### config.mk
export PLATFORM = asap7
export DESIGN_NAME = fetch_scheduler
export DESIGN_NICKNAME = d
export VERILOG_FILES = /design/src/rtl/fetch_scheduler_pkg.sv /design/src/rtl/fetch_scheduler_credit_counter.sv /design/src/rtl/fetch_scheduler.sv
export SDC_FILE = /design/constraint.sdc
export NUM_CORES = 1
export LEC_CHECK = 0
export ABC_AREA = 0
export BUFFER_PORTS_ARGS = -buffer_cell BUFx3_ASAP7_75t_R
export CAP_MARGIN = 10
export CORE_AREA = 1 1 22.7 22.9
export CORNER = BC
export CTS_CLUSTER_DIAMETER = 5
export DETAILED_ROUTE_END_ITERATION = 6
export DIE_AREA = 0 0 23.7 23.9
export GPL_TIMING_DRIVEN = 0
export HOLD_SLACK_MARGIN = 15.0
export PLACE_DENSITY = 0.66
export SYNTH_ARGS = -nofsm -noshare
export SYNTH_HDL_FRONTEND = slang
export SYNTH_SLANG_ARGS = --single-unit
### constraint.sdc
# times in ps, capacitances in fF
create_clock -name clk_i -period 605 [get_ports clk_i]
set_input_delay 90.75 -clock clk_i [delete_from_list [all_inputs] [get_ports clk_i]]
set_output_delay 90.75 -clock clk_i [all_outputs]
set_load 10 [all_outputs]
### src/rtl/fetch_scheduler_pkg.sv
// rtl/fetch_scheduler_pkg.sv - shared compute-unit types for the fetch scheduler
package fetch_scheduler_pkg;

    localparam int unsigned ArbRoundRobin = 0;
    localparam int unsigned ArbGreedy     = 1;

    // Field widths are upper bounds; instances zero-extend into them.
    localparam int unsigned FetchPcMax      = 64;
    localparam int unsigned FetchMaskMax    = 64;
    localparam int unsigned FetchSubwarpMax = 8;
    localparam int unsigned FetchWidMax     = 8;

    typedef struct packed {
        logic [FetchPcMax-1:0]      pc;
        logic [FetchMaskMax-1:0]    act_mask;
        logic [FetchSubwarpMax-1:0] subwarp_id;
        logic [FetchWidMax-1:0]     wid;
    } fetch_req_t;

endpackage

### src/rtl/fetch_scheduler_credit_counter.sv
// rtl/fetch_scheduler_credit_counter.sv - per-warp instruction-buffer credit counter
module fetch_credit_counter #(
    parameter int unsigned IbDepth = 4,
    localparam int unsigned CreditWidth = $clog2(IbDepth + 1)
) (
    input  logic                   clk_i,
    input  logic                   rst_i,
    input  logic                   dec_i,
    input  logic                   pop_i,
    input  logic                   ret_i,
    output logic [CreditWidth-1:0] credit_o
);

    // Two spare bits: one for the +2 headroom, one to expose underflow as the MSB.
    localparam int unsigned SumWidth = CreditWidth + 2;

    logic [CreditWidth-1:0] count_q, count_d;
    logic [SumWidth-1:0]    sum;

    always_comb begin
        sum = SumWidth'(count_q) + SumWidth'(pop_i) + SumWidth'(ret_i) - SumWidth'(dec_i);
        if (sum[SumWidth-1]) begin
            count_d = '0;
        end else if (sum > SumWidth'(IbDepth)) begin
            count_d = CreditWidth'(IbDepth);
        end else begin
            count_d = sum[CreditWidth-1:0];
        end
    end

    always_ff @(posedge clk_i) begin
        if (rst_i) begin
            count_q <= CreditWidth'(IbDepth);
        end else begin
            count_q <= count_d;
        end
    end

    assign credit_o = count_q;

`ifndef SYNTHESIS
    credit_bounds_a: assert property (@(posedge clk_i) disable iff (rst_i)
        !sum[SumWidth-1] && sum <= SumWidth'(IbDepth));
`endif

endmodule

### src/rtl/fetch_scheduler.sv
// rtl/fetch_scheduler.sv - credit-gated warp arbiter feeding a single-entry fetch request register
module fetch_scheduler
    import fetch_scheduler_pkg::*;
#(
    parameter int unsigned PcWidth   = 32,
    parameter int unsigned NumWarps  = 8,
    parameter int unsigned WarpWidth = 32,
    parameter int unsigned IbDepth   = 4,
    parameter int unsigned GreedyArb = ArbRoundRobin,
    localparam int unsigned WidWidth       = (NumWarps > 1) ? $clog2(NumWarps) : 1,
    localparam int unsigned SubwarpIdWidth = (WarpWidth > 1) ? $clog2(WarpWidth) : 1,
    localparam int unsigned CreditWidth    = $clog2(IbDepth + 1)
) (
    input  logic                                     clk_i,
    input  logic                                     rst_i,
    input  logic [NumWarps-1:0]                      warp_ready_i,
    input  logic [NumWarps-1:0][PcWidth-1:0]         warp_pc_i,
    input  logic [NumWarps-1:0][WarpWidth-1:0]       warp_act_mask_i,
    input  logic [NumWarps-1:0][SubwarpIdWidth-1:0]  warp_subwarp_id_i,
    output logic [NumWarps-1:0]                      warp_selected_o,
    input  logic [NumWarps-1:0]                      ib_pop_i,
    input  logic [NumWarps-1:0]                      flush_i,
    input  logic                                     ic_ready_i,
    output logic                                     fe_valid_o,
    output logic [PcWidth-1:0]                       fe_pc_o,
    output logic [WarpWidth-1:0]                     fe_act_mask_o,
    output logic [WidWidth-1:0]                      fe_warp_id_o,
    output logic [SubwarpIdWidth-1:0]                fe_subwarp_id_o,
    output logic [NumWarps-1:0][CreditWidth-1:0]     credits_o
);

    logic                                 valid_q, valid_d;
    fetch_req_t                           req_q, req_d;
    logic [WidWidth-1:0]                  ptr_q, ptr_d;
    logic [WidWidth-1:0]                  last_q, last_d;
    logic [NumWarps-1:0][CreditWidth-1:0] credit;
    logic [NumWarps-1:0]                  eligible;
    logic [NumWarps-1:0]                  grant_dec;
    logic [NumWarps-1:0]                  flush_ret;
    logic                                 can_load;
    logic                                 grant;
    logic                                 grant_found;
    logic [WidWidth-1:0]                  grant_idx;
    logic [WidWidth-1:0]                  held_wid;
    logic                                 held_flush;
    logic                                 unused_req_bits;

    function automatic logic [WidWidth-1:0] wrap_add(input logic [WidWidth-1:0] base,
                                                     input int unsigned off);
        int unsigned sum;
        sum = 32'(base) + off;
        if (sum >= NumWarps) begin
            sum = sum - NumWarps;
        end
        return WidWidth'(sum);
    endfunction

    always_comb begin
        eligible = '0;
        for (int w = 0; w < NumWarps; w++) begin
            eligible[w] = warp_ready_i[w] && (credit[w] != '0) && !flush_i[w];
        end
    end

    // Descending scan so the warp closest to the pointer is the last (winning) assignment.
    always_comb begin
        grant_found = 1'b0;
        grant_idx   = '0;
        for (int unsigned i = NumWarps; i > 0; i--) begin
            if (eligible[wrap_add(ptr_q, i - 1)]) begin
                grant_found = 1'b1;
                grant_idx   = wrap_add(ptr_q, i - 1);
            end
        end
        if (GreedyArb == ArbGreedy && eligible[last_q]) begin
            grant_found = 1'b1;
            grant_idx   = last_q;
        end
    end

    assign held_wid   = req_q.wid[WidWidth-1:0];
    assign can_load   = !valid_q || ic_ready_i;
    assign grant      = can_load && grant_found && !rst_i;
    assign held_flush = valid_q && !ic_ready_i && flush_i[held_wid];

    always_comb begin
        warp_selected_o = '0;
        grant_dec       = '0;
        flush_ret       = '0;
        for (int w = 0; w < NumWarps; w++) begin
            grant_dec[w] = grant && (grant_idx == WidWidth'(w));
            flush_ret[w] = held_flush && (held_wid == WidWidth'(w));
        end
        warp_selected_o = grant_dec;
    end

    always_comb begin
        valid_d = valid_q;
        req_d   = req_q;
        ptr_d   = ptr_q;
        last_d  = last_q;
        if (valid_q && (ic_ready_i || flush_i[held_wid])) begin
            valid_d = 1'b0;
        end
        if (grant) begin
            valid_d          = 1'b1;
            req_d.pc         = FetchPcMax'(warp_pc_i[grant_idx]);
            req_d.act_mask   = FetchMaskMax'(warp_act_mask_i[grant_idx]);
            req_d.subwarp_id = FetchSubwarpMax'(warp_subwarp_id_i[grant_idx]);
            req_d.wid        = FetchWidMax'(grant_idx);
            ptr_d            = wrap_add(grant_idx, 1);
            last_d           = grant_idx;
        end
    end

    always_ff @(posedge clk_i) begin
        if (rst_i) begin
            valid_q <= 1'b0;
            req_q   <= '0;
            ptr_q   <= '0;
            last_q  <= '0;
        end else begin
            valid_q <= valid_d;
            req_q   <= req_d;
            ptr_q   <= ptr_d;
            last_q  <= last_d;
        end
    end

    for (genvar w = 0; w < NumWarps; w++) begin : g_credit
        fetch_credit_counter #(
            .IbDepth (IbDepth)
        ) u_credit (
            .clk_i    (clk_i),
            .rst_i    (rst_i),
            .dec_i    (grant_dec[w]),
            .pop_i    (ib_pop_i[w]),
            .ret_i    (flush_ret[w]),
            .credit_o (credit[w])
        );
    end

    assign fe_valid_o      = valid_q;
    assign fe_pc_o         = req_q.pc[PcWidth-1:0];
    assign fe_act_mask_o   = req_q.act_mask[WarpWidth-1:0];
    assign fe_warp_id_o    = req_q.wid[WidWidth-1:0];
    assign fe_subwarp_id_o = req_q.subwarp_id[SubwarpIdWidth-1:0];
    assign credits_o       = credit;
    assign unused_req_bits = ^req_q;

`ifndef SYNTHESIS
    sel_onehot_a: assert property (@(posedge clk_i) $onehot0(warp_selected_o));
    mask_nonzero_a: assert property (@(posedge clk_i) disable iff (rst_i)
        fe_valid_o |-> (fe_act_mask_o != '0));
`endif

endmodule

### asap7_excerpts/config.mk
# From asap7/config.mk (excerpt)
# The design's config.mk overrides what is set with ?=.
export DONT_USE_CELLS          = *x1p*_ASAP7* *xp*_ASAP7*
export DONT_USE_CELLS          += SDF* ICG*
export IO_PLACER_H             ?= M4
export IO_PLACER_V             ?= M5
export MIN_ROUTING_LAYER       ?= M2
export MIN_CLK_ROUTING_LAYER   ?= M4
export MAX_ROUTING_LAYER       ?= M7
### asap7_excerpts/tech.lef
# From asap7/lef/asap7_tech_1x_201209.lef (excerpt)
LAYER M2
  TYPE ROUTING ;
  DIRECTION HORIZONTAL ;
  WIDTH 0.018 ;
  PITCH 0.045 0.036 ;
END M2
LAYER M3
  TYPE ROUTING ;
  DIRECTION VERTICAL ;
  PITCH 0.036 ;
  WIDTH 0.018 ;
END M3
LAYER M4
  TYPE ROUTING ;
  DIRECTION HORIZONTAL ;
  PITCH 0.048 ;
  WIDTH 0.024 ;
END M4
LAYER M5
  TYPE ROUTING ;
  DIRECTION VERTICAL ;
  PITCH 0.048 ;
  WIDTH 0.024 ;
END M5
LAYER M6
  TYPE ROUTING ;
  DIRECTION HORIZONTAL ;
  PITCH 0.064 ;
  WIDTH 0.032 ;
END M6
LAYER M7
  TYPE ROUTING ;
  DIRECTION VERTICAL ;
  PITCH 0.064 ;
  WIDTH 0.032 ;
  TYPE ROUTING ;
  DIRECTION VERTICAL ;
END M7
# From asap7/lef/asap7sc7p5t_28_R_1x_220121a.lef (excerpt)
SITE asap7sc7p5t
  CLASS CORE ;
  SIZE 0.054 BY 0.270 ;
END asap7sc7p5t
### asap7_excerpts/setRC.tcl
# From asap7/setRC.tcl (excerpt)
# kohm/um and fF/um, for estimates until the routed wires are extracted.
set_layer_rc -layer M2 -resistance 4.62311E-02 -capacitance 1.84542E-01
set_layer_rc -layer M3 -resistance 3.63251E-02 -capacitance 1.53955E-01
set_layer_rc -layer M4 -resistance 2.03083E-02 -capacitance 1.89434E-01
set_layer_rc -layer M5 -resistance 1.93005E-02 -capacitance 1.71593E-01
set_layer_rc -layer M6 -resistance 1.18619E-02 -capacitance 1.76146E-01
set_layer_rc -layer M7 -resistance 1.25311E-02 -capacitance 1.47030E-01
set_wire_rc -signal -resistance 3.23151E-02 -capacitance 1.73323E-01
set_wire_rc -clock -resistance 5.13971E-02 -capacitance 1.44549E-01
### asap7_excerpts/cells.lib
/* An excerpt, not the whole library; the values are those that the flow read. It holds, for a
   selection of cell families, the type with the most total area after synthesis of run 1. It also
   covers part of the worst setup path after synthesis of run 1. Delay tables are given for some
   arcs of that path. Units and nominal conditions, the same in each file, are given once. Other
   cells, attributes and tables are omitted. */
/* asap7/lib/NLDM/asap7sc7p5t_AO_RVT_FF_nldm_211120.lib.gz */
library (asap7sc7p5t_AO_RVT_FF_nldm_211120) {
  delay_model : table_lookup;
  capacitive_load_unit (1,ff);
  leakage_power_unit : "1pW";
  time_unit : "1ps";
  voltage_unit : "1V";
  input_threshold_pct_fall : 50;
  input_threshold_pct_rise : 50;
  nom_temperature : 0;
  nom_voltage : 0.77;
  output_threshold_pct_fall : 50;
  output_threshold_pct_rise : 50;
  slew_lower_threshold_pct_fall : 10;
  slew_lower_threshold_pct_rise : 10;
  slew_upper_threshold_pct_fall : 90;
  slew_upper_threshold_pct_rise : 90;
  operating_conditions (PVT_0P77V_0C) {
    process : 1;
    temperature : 0;
    voltage : 0.77;
  }
  cell (AOI21x1_ASAP7_75t_R) {
    area : 0.11664;
    leakage_power () {
      value : 80.7926;
    }
    pin (Y) {
      direction : output;
      function : "(!A1 * !B) + (!A2 * !B)";
    }
    pin (A1) {
      direction : input;
      capacitance : 1.23979;
      rise_capacitance : 1.22328;
      fall_capacitance : 1.23979;
    }
    pin (A2) {
      direction : input;
      capacitance : 1.08977;
      rise_capacitance : 1.08884;
      fall_capacitance : 1.08977;
    }
    pin (B) {
      direction : input;
      capacitance : 1.24162;
      rise_capacitance : 1.24162;
      fall_capacitance : 1.23913;
    }
  }
}
/* asap7/lib/NLDM/asap7sc7p5t_INVBUF_RVT_FF_nldm_220122.lib.gz */
library (asap7sc7p5t_INVBUF_RVT_FF_nldm_211120) {
  cell (BUFx2_ASAP7_75t_R) {
    area : 0.0729;
    leakage_power () {
      value : 86.9786;
    }
    pin (Y) {
      direction : output;
      function : "A";
    }
    pin (A) {
      direction : input;
      capacitance : 0.577042;
      rise_capacitance : 0.577042;
      fall_capacitance : 0.576706;
    }
  }
}
/* asap7/lib/NLDM/asap7sc7p5t_SIMPLE_RVT_FF_nldm_211120.lib.gz */
library (asap7sc7p5t_SIMPLE_RVT_FF_nldm_250407) {
  lu_table_template (delay_template_7x7) {
    variable_1 : input_net_transition;
    variable_2 : total_output_net_capacitance;
  }
  cell (AND2x2_ASAP7_75t_R) {
    area : 0.08748;
    pin (Y) {
      direction : output;
      function : "(A * B)";
      timing () {
        related_pin : "B";
        timing_sense : positive_unate;
        timing_type : combinational;
        cell_rise (delay_template_7x7) {
          index_1 ("5, 10, 20, 40, 80, 160, 320");
          index_2 ("1.44, 2.88, 5.76, 11.52, 23.04, 46.08, 92.16");
          values ( \
            "14.5526, 17.064, 21.3821, 29.3052, 44.6323, 75.0805, 135.871", \
            "16.0074, 18.5079, 22.8394, 30.7643, 46.0984, 76.553, 137.348", \
            "18.674, 21.1732, 25.5252, 33.439, 48.7714, 79.2408, 140.036", \
            "22.2, 24.7497, 29.1523, 37.1895, 52.5519, 83.0027, 143.811", \
            "26.787, 29.3834, 33.8191, 41.8233, 57.2419, 87.7866, 148.593", \
            "32.2677, 35.0826, 39.6322, 47.6557, 62.9111, 93.4601, 154.605", \
            "38.3376, 41.5458, 46.4652, 54.6509, 69.957, 100.328, 161.188" \
          );
        }
      }
    }
    pin (A) {
      direction : input;
      capacitance : 0.565527;
      rise_capacitance : 0.565527;
      fall_capacitance : 0.554236;
    }
    pin (B) {
      direction : input;
      capacitance : 0.577011;
      rise_capacitance : 0.576139;
      fall_capacitance : 0.577011;
    }
  }
  cell (AND4x1_ASAP7_75t_R) {
    area : 0.10206;
    cell_leakage_power : 60.849;
    leakage_power () {
      value : 60.849;
    }
    pin (Y) {
      direction : output;
      function : "(A * B * C * D)";
    }
    pin (A) {
      direction : input;
      capacitance : 0.65759;
      rise_capacitance : 0.656388;
      fall_capacitance : 0.65759;
    }
    pin (B) {
      direction : input;
      capacitance : 0.613859;
      rise_capacitance : 0.613859;
      fall_capacitance : 0.603316;
    }
    pin (C) {
      direction : input;
      capacitance : 0.612111;
      rise_capacitance : 0.612111;
      fall_capacitance : 0.600632;
    }
    pin (D) {
      direction : input;
      capacitance : 0.630056;
      rise_capacitance : 0.630056;
      fall_capacitance : 0.617848;
    }
  }
  cell (NOR2x2_ASAP7_75t_R) {
    area : 0.1458;
    pin (Y) {
      direction : output;
      function : "(!A * !B)";
      timing () {
        related_pin : "A";
        timing_sense : negative_unate;
        timing_type : combinational;
        cell_rise (delay_template_7x7) {
          index_1 ("5, 10, 20, 40, 80, 160, 320");
          index_2 ("1.44, 2.88, 5.76, 11.52, 23.04, 46.08, 92.16");
          values ( \
            "6.8297, 8.7579, 12.5229, 19.9704, 34.7929, 64.4084, 123.62", \
            "8.0315, 10.0268, 13.8147, 21.2859, 36.1249, 65.7731, 124.969", \
            "9.58337, 11.9701, 16.1739, 23.7155, 38.6001, 68.2467, 127.481", \
            "11.6661, 14.6001, 19.6314, 28.2149, 43.3857, 73.1102, 132.35", \
            "14.1402, 18.0453, 24.4266, 34.8936, 52.2971, 82.6742, 142.055", \
            "16.9904, 22.2108, 30.758, 44.065, 65.2626, 100.323, 161.283", \
            "20.6604, 27.5909, 38.731, 56.3035, 83.4551, 126.25, 196.536" \
          );
        }
      }
    }
    pin (A) {
      direction : input;
      capacitance : 2.10831;
      rise_capacitance : 2.03878;
      fall_capacitance : 2.10831;
    }
    pin (B) {
      direction : input;
      capacitance : 2.22658;
      rise_capacitance : 2.22658;
      fall_capacitance : 2.22236;
    }
  }
  cell (OR4x1_ASAP7_75t_R) {
    area : 0.10206;
    pin (Y) {
      direction : output;
      function : "(A) + (B) + (C) + (D)";
      timing () {
        related_pin : "A";
        timing_sense : positive_unate;
        timing_type : combinational;
        cell_fall (delay_template_7x7) {
          index_1 ("5, 10, 20, 40, 80, 160, 320");
          index_2 ("0.72, 1.44, 2.88, 5.76, 11.52, 23.04, 46.08");
          values ( \
            "21.6998, 24.5747, 29.284, 37.2037, 51.3206, 78.2612, 131.569", \
            "22.7491, 25.6279, 30.3266, 38.2458, 52.3677, 79.3021, 132.608", \
            "25.4538, 28.3186, 33.0125, 40.9382, 55.0602, 81.9959, 135.314", \
            "30.3312, 33.297, 38.0753, 46.0905, 60.2347, 87.1943, 140.498", \
            "37.6556, 40.5978, 45.3613, 53.4889, 67.9403, 95.1434, 148.431", \
            "48.9856, 52.0806, 56.9736, 65.1252, 79.5009, 106.748, 160.398", \
            "67.2928, 70.6477, 75.931, 84.2752, 98.6505, 125.812, 179.486" \
          );
        }
      }
    }
    pin (A) {
      direction : input;
      capacitance : 0.65693;
      rise_capacitance : 0.65693;
      fall_capacitance : 0.65538;
    }
    pin (B) {
      direction : input;
      capacitance : 0.613645;
      rise_capacitance : 0.602144;
      fall_capacitance : 0.613645;
    }
    pin (C) {
      direction : input;
      capacitance : 0.612334;
      rise_capacitance : 0.599666;
      fall_capacitance : 0.612334;
    }
    pin (D) {
      direction : input;
      capacitance : 0.630443;
      rise_capacitance : 0.61667;
      fall_capacitance : 0.630443;
    }
  }
}
/* asap7/lib/NLDM/asap7sc7p5t_SEQ_RVT_FF_nldm_220123.lib */
library (asap7sc7p5t_SEQ_RVT_FF_nldm_220123) {
  cell (DFFHQNx1_ASAP7_75t_R) {
    area : 0.2916;
    leakage_power () {
      value : 150.698;
    }
    pin (QN) {
      direction : output;
      function : "IQN";
    }
    pin (CLK) {
      direction : input;
      capacitance : 0.52201;
      rise_capacitance : 0.517449;
      fall_capacitance : 0.52201;
    }
    pin (D) {
      direction : input;
      capacitance : 0.62135;
      rise_capacitance : 0.62135;
      fall_capacitance : 0.619256;
    }
    ff (IQN,IQNN) {
      clocked_on : "CLK";
      next_state : "!D";
    }
  }
}
# == Use of the excerpt's cells after synthesis of run 1 ==
# synth_cell_usage
cell,n,area_um2
DFFHQNx1,100,29.160
AOI21x1,217,25.311
AND4x1,157,16.023
BUFx2,187,13.632
AND2x2,33,2.887
OR4x1,17,1.735
NOR2x2,2,0.292
types not in the excerpt (34),803,90.833
all cells,1516,179.873

# == Cell delays on the worst setup path before layout of run 1 ==
# OpenSTA, ideal clock, no wires.
# synth_launch
kind,input-to-reg
port_arrival_ps,90.8
# synth_arcs
cell,arc,edge_in_out,input_slew_ps,output_load_fF,arc_delay_ps
INVx1,A to Y,rise to fall,0.0,1.21,4.4
AND4x1,B to Y,fall to fall,6.5,4.30,20.2
OR3x1,A to Y,fall to fall,23.3,0.43,21.8
OA211x2,B to Y,fall to fall,7.3,3.83,30.7
OR4x1,A to Y,fall to fall,17.2,1.14,26.4
OR2x2,B to Y,fall to fall,12.1,0.63,17.0
AO21x1,A2 to Y,fall to fall,6.1,0.58,13.4
BUFx2,A to Y,fall to fall,6.5,5.53,19.6
NAND3x1,A to Y,fall to rise,16.7,4.04,20.3
BUFx2,A to Y,rise to rise,37.1,5.77,26.7
BUFx2,A to Y,rise to rise,20.6,6.83,25.1
OAI21x1,A1 to Y,rise to fall,23.3,1.64,10.3
AND2x2,A to Y,fall to fall,14.4,2.24,19.2
FAx1,B to CON,fall to rise,9.3,1.01,17.7
XNOR2x2,B to Y,rise to fall,28.2,0.92,27.8
XNOR2x2,B to Y,fall to rise,7.7,0.58,19.7
AND2x2,B to Y,rise to rise,6.5,1.38,14.9
OAI21x1,B to Y,rise to fall,8.9,4.95,16.2
NOR2x2,A to Y,fall to rise,26.3,0.62,8.8
# synth_capture
arrival_ps,450.9
required_time_ps,589.7
path_slack_ps,138.8

==> flow_summary.json, run 1 <==
{
  "die_h_um": 23.9,
  "yosys_register_bits": 100,
  "ys_seq_area_share_pct": 16.2,
  "r2r_start": "ptr_q[1]",
  "grt_pass1_wl_um": 12200,
  "fin_crit_ps": 555,
  "ant_nets": 0,
  "setup-violations-final": 0,
  "drv_slew": 0,
  "drc": 0,
  "die-area_um2": 566,
  "whs_endpoint": "fe_pc_o[31]",
  "max_freq_mhz": 1800,
  "place_congestion": 0.645,
  "core_area_um2": 468,
  "finalSetupTns_ps": 0,
  "start_util_pct": 38.5,
  "worstReg2RegEnd": "g_credit[7].u_credit.credit_o[1]",
  "tritoncts": "done",
  "start_kind": "flip-flop",
  "status": "finished clean",
  "ys.flop_type": "DFFHQNx1",
  "cts_max_level": 3,
  "skew_ps": 3.96,
  "ys_types": 41,
  "vias": 20800,
  "syn_inst": 1516,
  "crit_path_end_kind": "output port",
  "synthArstFlopShare_pct": 0,
  "ios": 684,
  "wl_m3_um": 3720,
  "relSlewSlack_pct": 77.8,
  "cts_buffers": 9,
  "rsz0062_at_grt": "no",
  "wl_m2_um": 2790,
  "worstPathRequired_ps": 514,
  "syn_to_final_growth_pct": 37.4,
  "hp-class": "flip-flop to flip-flop",
  "drt_iter0_markers": 564,
  "grt_max_degree": 16,
  "grt_pass1_vias": 18300,
  "synth.cell_area_um2": 180,
  "die_w_um": 23.7,
  "cts_setup_buffers": 0,
  "cts.sinks": 100,
  "grt.total_usage_pct": 18.2,
  "clk_latency_ps": 45,
  "synthesis.nets": 2103,
  "tightest_slew_ps": 71.1,
  "portBuffers": 682,
  "drt_wl_total_um": 8950,
  "rows": 80,
  "cts.reportedPaths.clkPinSlew_ps": 15,
  "synth_warnings": 1,
  "final-hold-violation-count": 0,
  "min_path_cells": 2,
  "maxCapViolCount": 0,
  "reg2reg_depth": 17,
  "post_synth.cell_area_avg_um2": 0.119,
  "yosysTopAreaCellShare_pct": 16.2,
  "n_fill_cell": 2595,
  "hold_buffers": 0,
  "drive_gt1_share_pct": 49.1,
  "reg2reg_slack_ps": 102,
  "cp.arrival_ps": 464,
  "drtPass1Iterations": 4,
  "period_share_pct": 91.7,
  "yosys-top-cells-area": "DFFHQNx1, AOI21x1, AO221x1",
  "viasPerCell": 8.75,
  "postCtsResizedCells": 0,
  "grt-ovfl-total": 0,
  "clockBufferDepth": 2,
  "clock-root-buffer": "BUFx8",
  "wl_per_cell_um": 3.77,
  "critical_path_class": "flip-flop to output port",
  "cp_max_fo": 10,
  "finalNetCount": 2796,
  "wl_m4_um": 1640,
  "yosysTopAreaCell": "DFFHQNx1",
  "min-delay-start": "fe_pc_o[31]",
  "dp_hpwl_um": 7430,
  "n_antenna_cell": 0
}
layout make-up:
type                       count  area, um^2  share of cell area [%]
sequential                   100        29.2                    11.8
clock buffer                  15        2.78                    1.13
multi-input combinational   1086         130                    52.7
buffer                       198        14.8                    5.98
inverter                     132        5.82                    2.35
tap                          160        4.67                    1.89
timing repair buffer         682        59.7                    24.1
clock inverter                 1      0.0729                  0.0295
worst max-delay path by stage:
| stage | endpoint | from | slack, ps | depth (start not counted) |
|---|---|---|---|---|
| detailed placement | warp_selected_o[7] | flush_i[1] | 78 | 15 |
| finish | warp_selected_o[7] | ptr_q[1] | 50 | 14 |
| CTS | warp_selected_o[7] | ptr_q[1] | 49 | 14 |
| global route | warp_selected_o[7] | ptr_q[1] | 33 | 14 |
| global placement | warp_selected_o[7] | flush_i[1] | 79 | 15 |
| floorplan | g_credit[0].u_credit.credit_o[0] | flush_i[3] | 139 | 19 |
cells by family (layout without fill, tap and decap cells):
family,count (synthesis),count (layout),share of synthesized area (%)
xor gates and xnor gates,32,32,2.86
and+or+nand+nor,531,531,30.6
adders and majority gates,10,10,1.05
buffers and inverters,330,1028,11.4
DFF,100,100,16.2
AOI/OAI and AO/OA,513,513,37.8
critical path, stage by stage, from the launching register on:
cell	delay [ps]
DFFHQNx1	51
INVx2	17
BUFx3	24
OR4x1	37
NAND2x1	19
OA211x2	30
NOR2x1	12
OA211x2	29
OAI21x1	31
NAND3x1	23
BUFx2	35
BUFx2	34
AND2x2	28
BUFx2	15
BUFx3	19
cells in the mapped netlist (all sizes together), types with 22 or more instances:
master	number
XNOR2	28
BUF	198
AND2	35
NAND3	78
DFFHQN	100
AND3	159
AO221	139
NAND2	22
INV	132
AOI21	217
AND4	157
AO21	23
OA222	69
NOR2	27
layer usage:
layer	GRT usage, %	vias to the layer above	part of all wire [%]
M1	-	7251	-
M2	38.2	10700	31
M3	32.8	2265	42
M4	10.1	520	18
M5	8.75	12	8.8
M6	0	6	0.089
M7	0	-	0.067
sequential cells by signal, indices dropped and copies added (netlist names):
signal and cells:
ptr_q 3, fe_act_mask_o 32, g_credit.u_credit.credit_o 24, fe_subwarp_id_o 5
fe_pc_o 32, fe_valid_o 1, fe_warp_id_o 3
per-stage QoR:
| step | util, % | setup WS [ps] | cell area, um^2 | instances | hold WS, ps |
|---|---|---|---|---|---|
| 2_1_floorplan | - | 139 | 180 | 1516 | 48.7 |
| 3_3_place_gp | 52.2 | 79.2 | 244 | 2358 | 49.6 |
| 3_5_place_dp | 52.2 | 77.6 | 244 | 2358 | 49.8 |
| 4_1_cts | 52.8 | 49.4 | 247 | 2374 | 50.2 |
| 5_1_grt | 52.8 | 33.4 | 247 | 2374 | 51.6 |
| 6_report | 52.8 | 49.9 | 247 | 2374 | 50.1 |
cells in the final DEF (no fill, tap or decap), types with 8 or more instances in the layout:
cell	Yosys	final
AND2x2	33	33
AND3x1	159	159
AND4x1	157	157
AO21x1	23	23
AO221x1	139	139
AO32x1	10	10
AOI21x1	217	217
BUFx2	187	188
BUFx3	7	689
BUFx8	0	9
DFFHQNx1	100	100
FAx1	8	8
INVx1	130	130
NAND2x1	20	20
NAND3x1	78	78
NOR2x1	25	25
OA211x2	13	13
OA21x2	15	15
OA222x2	69	69
OAI21x1	13	13
OR2x2	14	14
OR3x1	21	21
OR4x1	17	17
XNOR2x2	27	27
Power of run 1 is left out: the tool's default activity adds up to more than one toggle a clock period on the data nets, which glitch-free logic cannot reach.
==> inputs of run 2 (changes only) <==
--- a/config.mk
+++ b/config.mk
@@ -16,6 +16,7 @@
 export GPL_TIMING_DRIVEN = 0
 export HOLD_SLACK_MARGIN = 15.0
 export PLACE_DENSITY = 0.66
+export RECOVER_POWER = 25
 export SYNTH_ARGS = -nofsm -noshare
 export SYNTH_HDL_FRONTEND = slang
 export SYNTH_SLANG_ARGS = --single-unit
==> flow_summary.json, run 2 (synthesized netlist as in run 1, its figures left out) <==
{
  "status": "finished clean",
  "tightest_slew_ps": 70.7,
  "cts_buffers": 9,
  "cts.sinks": 100,
  "die_h_um": 23.9,
  "grt.busiest_layer": "M2",
  "gr-usage-m2_pct": 38.2,
  "start_util_pct": 38.5,
  "place_congestion": 0.645,
  "n_antenna_cell": 0,
  "final-hold-violation-count": 0,
  "tritoncts": "done",
  "cts_setup_buffers": 0,
  "viasPerCell": 8.77,
  "drv_slew": 0,
  "r2r_start": "ptr_q[1]",
  "grt_util_m4_pct": 10.1,
  "postCtsResizedCells": 0,
  "critical_path_class": "flip-flop to output port",
  "min-delay-start": "fe_pc_o[31]",
  "ios": 684,
  "dp_hpwl_um": 7430,
  "drive_gt1_share_pct": 49.1,
  "clock-root-buffer": "BUFx8",
  "setup-violations-final": 0,
  "die-area_um2": 566,
  "syn_to_final_growth_pct": 36.9,
  "cts_max_level": 3,
  "grt_max_degree": 16,
  "finalSetupTns_ps": 0,
  "critPathLaunch": "ptr_q[1]",
  "layout_commonest_cell": "BUFx3",
  "m3_usage_pct": 32.8,
  "relSlewSlack_pct": 77.9,
  "rows": 80,
  "core_area_um2": 468,
  "drc": 0,
  "reg2reg_depth": 17,
  "crit_top_cell": "BUFx2",
  "grt_pass1_wl_um": 12200,
  "grt-ovfl-total": 0,
  "finalNetCount": 2796,
  "cp_max_fo": 10,
  "die_w_um": 23.7,
  "clockBufferDepth": 2,
  "vias": 20800,
  "ant_nets": 0,
  "max_freq_mhz": 1800,
  "drt_iter0_markers": 546,
  "slowest_stage": "DFFHQNx1",
  "cp.arrival_ps": 465,
  "crit_path_cell_trace": "INVx2, BUFx3, OR4x1, NAND2x1, OA211x2, NOR2x1, OA211x2, OAI21x1, NAND3x1, BUFx2, BUFx2, AND2x2, BUFx2, BUFx3",
  "cts.reportedPaths.clkPinSlew_ps": 15,
  "hold_buffers": 0,
  "maxCapViolCount": 0,
  "worstPathRequired_ps": 514,
  "grt.total_usage_pct": 18.2,
  "start_kind": "flip-flop",
  "wl_per_cell_um": 3.77,
  "clk_latency_ps": 45,
  "drtPass1Iterations": 4,
  "skew_ps": 3.94,
  "drt_wl_total_um": 8960,
  "hp-class": "flip-flop to flip-flop",
  "fin_crit_ps": 555,
  "rsz0062_at_grt": "no",
  "period_share_pct": 91.8,
  "max_stage_delay_ps": 51,
  "n_fill_cell": 2623,
  "min_path_cells": 2,
  "grt_pass1_vias": 18300,
  "final_cell_mix": "BUFx3, BUFx2, AOI21x1",
  "crit_path_end_kind": "output port",
  "portBuffers": 682
}
run 2: final timing paths:
kind,to,slack (ps)
setup / recovery,warp_selected_o[7],50
hold / removal,fe_pc_o[31],50
setup reg to reg,g_credit[7].u_credit.credit_o[1],101
hold reg to reg,fe_pc_o[31],50
run 2: per-stage QoR:
stage | std cells | instance area (um^2) | hold slack, ps | utilization (%) | setup WS (ps)
after floorplan | 1516 | 180 | 48.7 | - | 139
after global placement | 2358 | 244 | 49.6 | 52.2 | 79.2
after detailed placement | 2358 | 244 | 49.8 | 52.2 | 77.6
after CTS | 2374 | 247 | 50.2 | 52.8 | 49.4
after global routing | 2374 | 246 | 51.6 | 52.7 | 33.4
final | 2374 | 246 | 50.2 | 52.7 | 49.6
run 2: metal layers:
| metal | share of wire, % | routed length, um |
|---|---|---|
| M6 | 0.045 | 4 |
| M7 | 0.067 | 6 |
| M4 | 18 | 1630 |
| M5 | 8.9 | 793 |
| M2 | 31 | 2810 |
| M3 | 41 | 3710 |
run 2: final cells by class:
class                      instances  area, um^2  share of cell area, %
clock inverter                     1      0.0729                 0.0296
inverter                         132        5.82                   2.36
sequential                       100        29.2                   11.8
clock buffer                      15        2.78                   1.13
multi-input combinational       1086         130                   52.8
buffer                           198        14.8                   6.00
tap                              160        4.67                   1.89
timing repair buffer             682        58.9                   23.9
run 2: worst max-delay path, delay by kind of cell (launching register included):
family,cells,cell delay [ps]
flops,1,51
compound gates,3,90
simple gates,5,120
buf+inv,6,143
Power of run 2 is left out for the same reason.
==> inputs of run 3 (changes only) <==
--- a/config.mk
+++ b/config.mk
@@ -6,8 +6,8 @@
 export NUM_CORES = 1
 export LEC_CHECK = 0
 export ABC_AREA = 0
-export BUFFER_PORTS_ARGS = -buffer_cell BUFx3_ASAP7_75t_R
-export CAP_MARGIN = 10
+export BUFFER_PORTS_ARGS = -buffer_cell BUFx2_ASAP7_75t_R
+export CAP_MARGIN = 20
 export CORE_AREA = 1 1 22.7 22.9
 export CORNER = BC
 export CTS_CLUSTER_DIAMETER = 5
@@ -15,7 +15,7 @@
 export DIE_AREA = 0 0 23.7 23.9
 export GPL_TIMING_DRIVEN = 0
 export HOLD_SLACK_MARGIN = 15.0
-export PLACE_DENSITY = 0.66
+export PLACE_DENSITY = 0.71
 export RECOVER_POWER = 25
 export SYNTH_ARGS = -nofsm -noshare
 export SYNTH_HDL_FRONTEND = slang
==> flow_summary.json, run 3 (synthesized netlist as in run 1, its figures left out) <==
{
  "grt_pass1_vias": 18500,
  "core_area_um2": 468,
  "cts_buffers": 9,
  "max_stage_delay_ps": 53,
  "dp_hpwl_um": 7350,
  "grt_util_m4_pct": 9.01,
  "whs_endpoint": "fe_pc_o[12]",
  "n_fill_cell": 2628,
  "drv_slew": 0,
  "min_path_cells": 2,
  "setup-violations-final": 0,
  "grt_pass1_wl_um": 11800,
  "crit_path_end_kind": "output port",
  "multi_input_area_um2": 130,
  "maxCapViolCount": 0,
  "worstReg2RegEnd": "g_credit[0].u_credit.credit_o[1]",
  "crit_top_cell": "BUFx2",
  "clock-root-buffer": "BUFx8",
  "worstPathRequired_ps": 514,
  "postCtsResizedCells": 0,
  "final_cell_mix": "BUFx2, AOI21x1, AND3x1",
  "slowest_stage": "DFFHQNx1",
  "seqCellArea_um2": 29.2,
  "drt_wl_total_um": 8660,
  "grt.total_usage_pct": 17.5,
  "relSlewSlack_pct": 77.7,
  "final-hold-violation-count": 0,
  "tightest_slew_ps": 71.5,
  "finalSetupTns_ps": 0,
  "drt_iter0_markers": 647,
  "die-area_um2": 566,
  "rsz0062_at_grt": "no",
  "final_util_pct": 50.7,
  "finalNetCount": 2796,
  "grt_max_degree": 19,
  "clk_latency_ps": 47,
  "tritoncts": "done",
  "final-instance-count-excl-fill": 2374,
  "reg2reg_depth": 19,
  "cts_max_level": 3,
  "r2r_start": "ptr_q[1]",
  "vias": 20800,
  "min-delay-start": "fe_pc_o[12]",
  "syn_to_final_growth_pct": 31.8,
  "cts.sinks": 100,
  "wl_per_cell_um": 3.65,
  "cp.arrival_ps": 475,
  "period_share_pct": 93.5,
  "cts.reportedPaths.clkPinSlew_ps": 17,
  "viasPerCell": 8.78,
  "status": "finished clean",
  "critPathLaunch": "ptr_q[1]",
  "cp_max_fo": 10,
  "skew_ps": 4.82,
  "hp-class": "flip-flop to flip-flop",
  "crit_path_cell_trace": "INVx2, BUFx3, OR4x1, NAND2x1, OA211x2, NOR2x1, OA211x2, OAI21x1, NAND3x1, BUFx2, BUFx2, AND2x2, BUFx2, BUFx2",
  "drive_gt1_share_pct": 49.1,
  "place_congestion": 0.656,
  "layout_commonest_cell": "BUFx2",
  "drtPass1Iterations": 5,
  "grt.busiest_layer": "M2",
  "die_w_um": 23.7,
  "ant_nets": 0,
  "rows": 80,
  "clockBufferDepth": 2,
  "dp_cells": 2358,
  "hold_buffers": 0,
  "reg2reg_slack_ps": 97,
  "n_antenna_cell": 0,
  "drc": 0,
  "grt-ovfl-total": 0,
  "max_freq_mhz": 1770,
  "die_h_um": 23.9,
  "portBuffers": 682,
  "critical_path_class": "flip-flop to output port",
  "start_kind": "flip-flop",
  "cts_setup_buffers": 0,
  "start_util_pct": 38.5,
  "m3_usage_pct": 33.4,
  "fin_crit_ps": 566,
  "gr-usage-m2_pct": 36.1,
  "ios": 684
}
## run 3: stage by stage
stage | instance area, um^2 | hold slack (ps) | setup slack [ps]
after floorplan | 180 | 48.7 | 139
after global routing | 237 | 51.4 | 26.4
after CTS | 237 | 50.2 | 40.2
final | 237 | 50.3 | 39.1
after global placement | 234 | 49.7 | 67.3
after detailed placement | 234 | 49.5 | 66.0
## run 3: how the worst max path moves through the flow
stage | to | slack, ps
5_1_grt | warp_selected_o[7] | 26
3_5_place_dp | warp_selected_o[7] | 66
2_1_floorplan | g_credit[0].u_credit.credit_o[0] | 139
6_report | warp_selected_o[7] | 39
4_1_cts | warp_selected_o[7] | 40
3_3_place_gp | warp_selected_o[7] | 67
## run 3: worst max-delay path: cells and delay by family, from the launching register on
family	cells	cell delay (ps)
buffers and inverters	6	152
and+or+nand+nor	5	122
AOI/OAI and AO/OA	3	88
DFF	1	53
## run 3: final cells by class
cell class,instances,area share [%]
Sequential cell,100,12.3
Multi-Input combinational cell,1086,54.9
Clock buffer,9,0.664
Clock inverter,7,0.553
Buffer,198,6.23
Tap cell,160,1.97
Inverter,132,2.45
Timing Repair Buffer,682,21.0
## run 3: routing by layer
layer  up-vias  part of all wire (%)  wire, um
M1        7251                     -         -
M2       10600                    29      2530
M3        2397                    44      3770
M4         538                    19      1650
M5          14                   8.1       698
M6           2                  0.13        11
M7           -                 0.023         2
Power of run 3 is left out for the same reason.
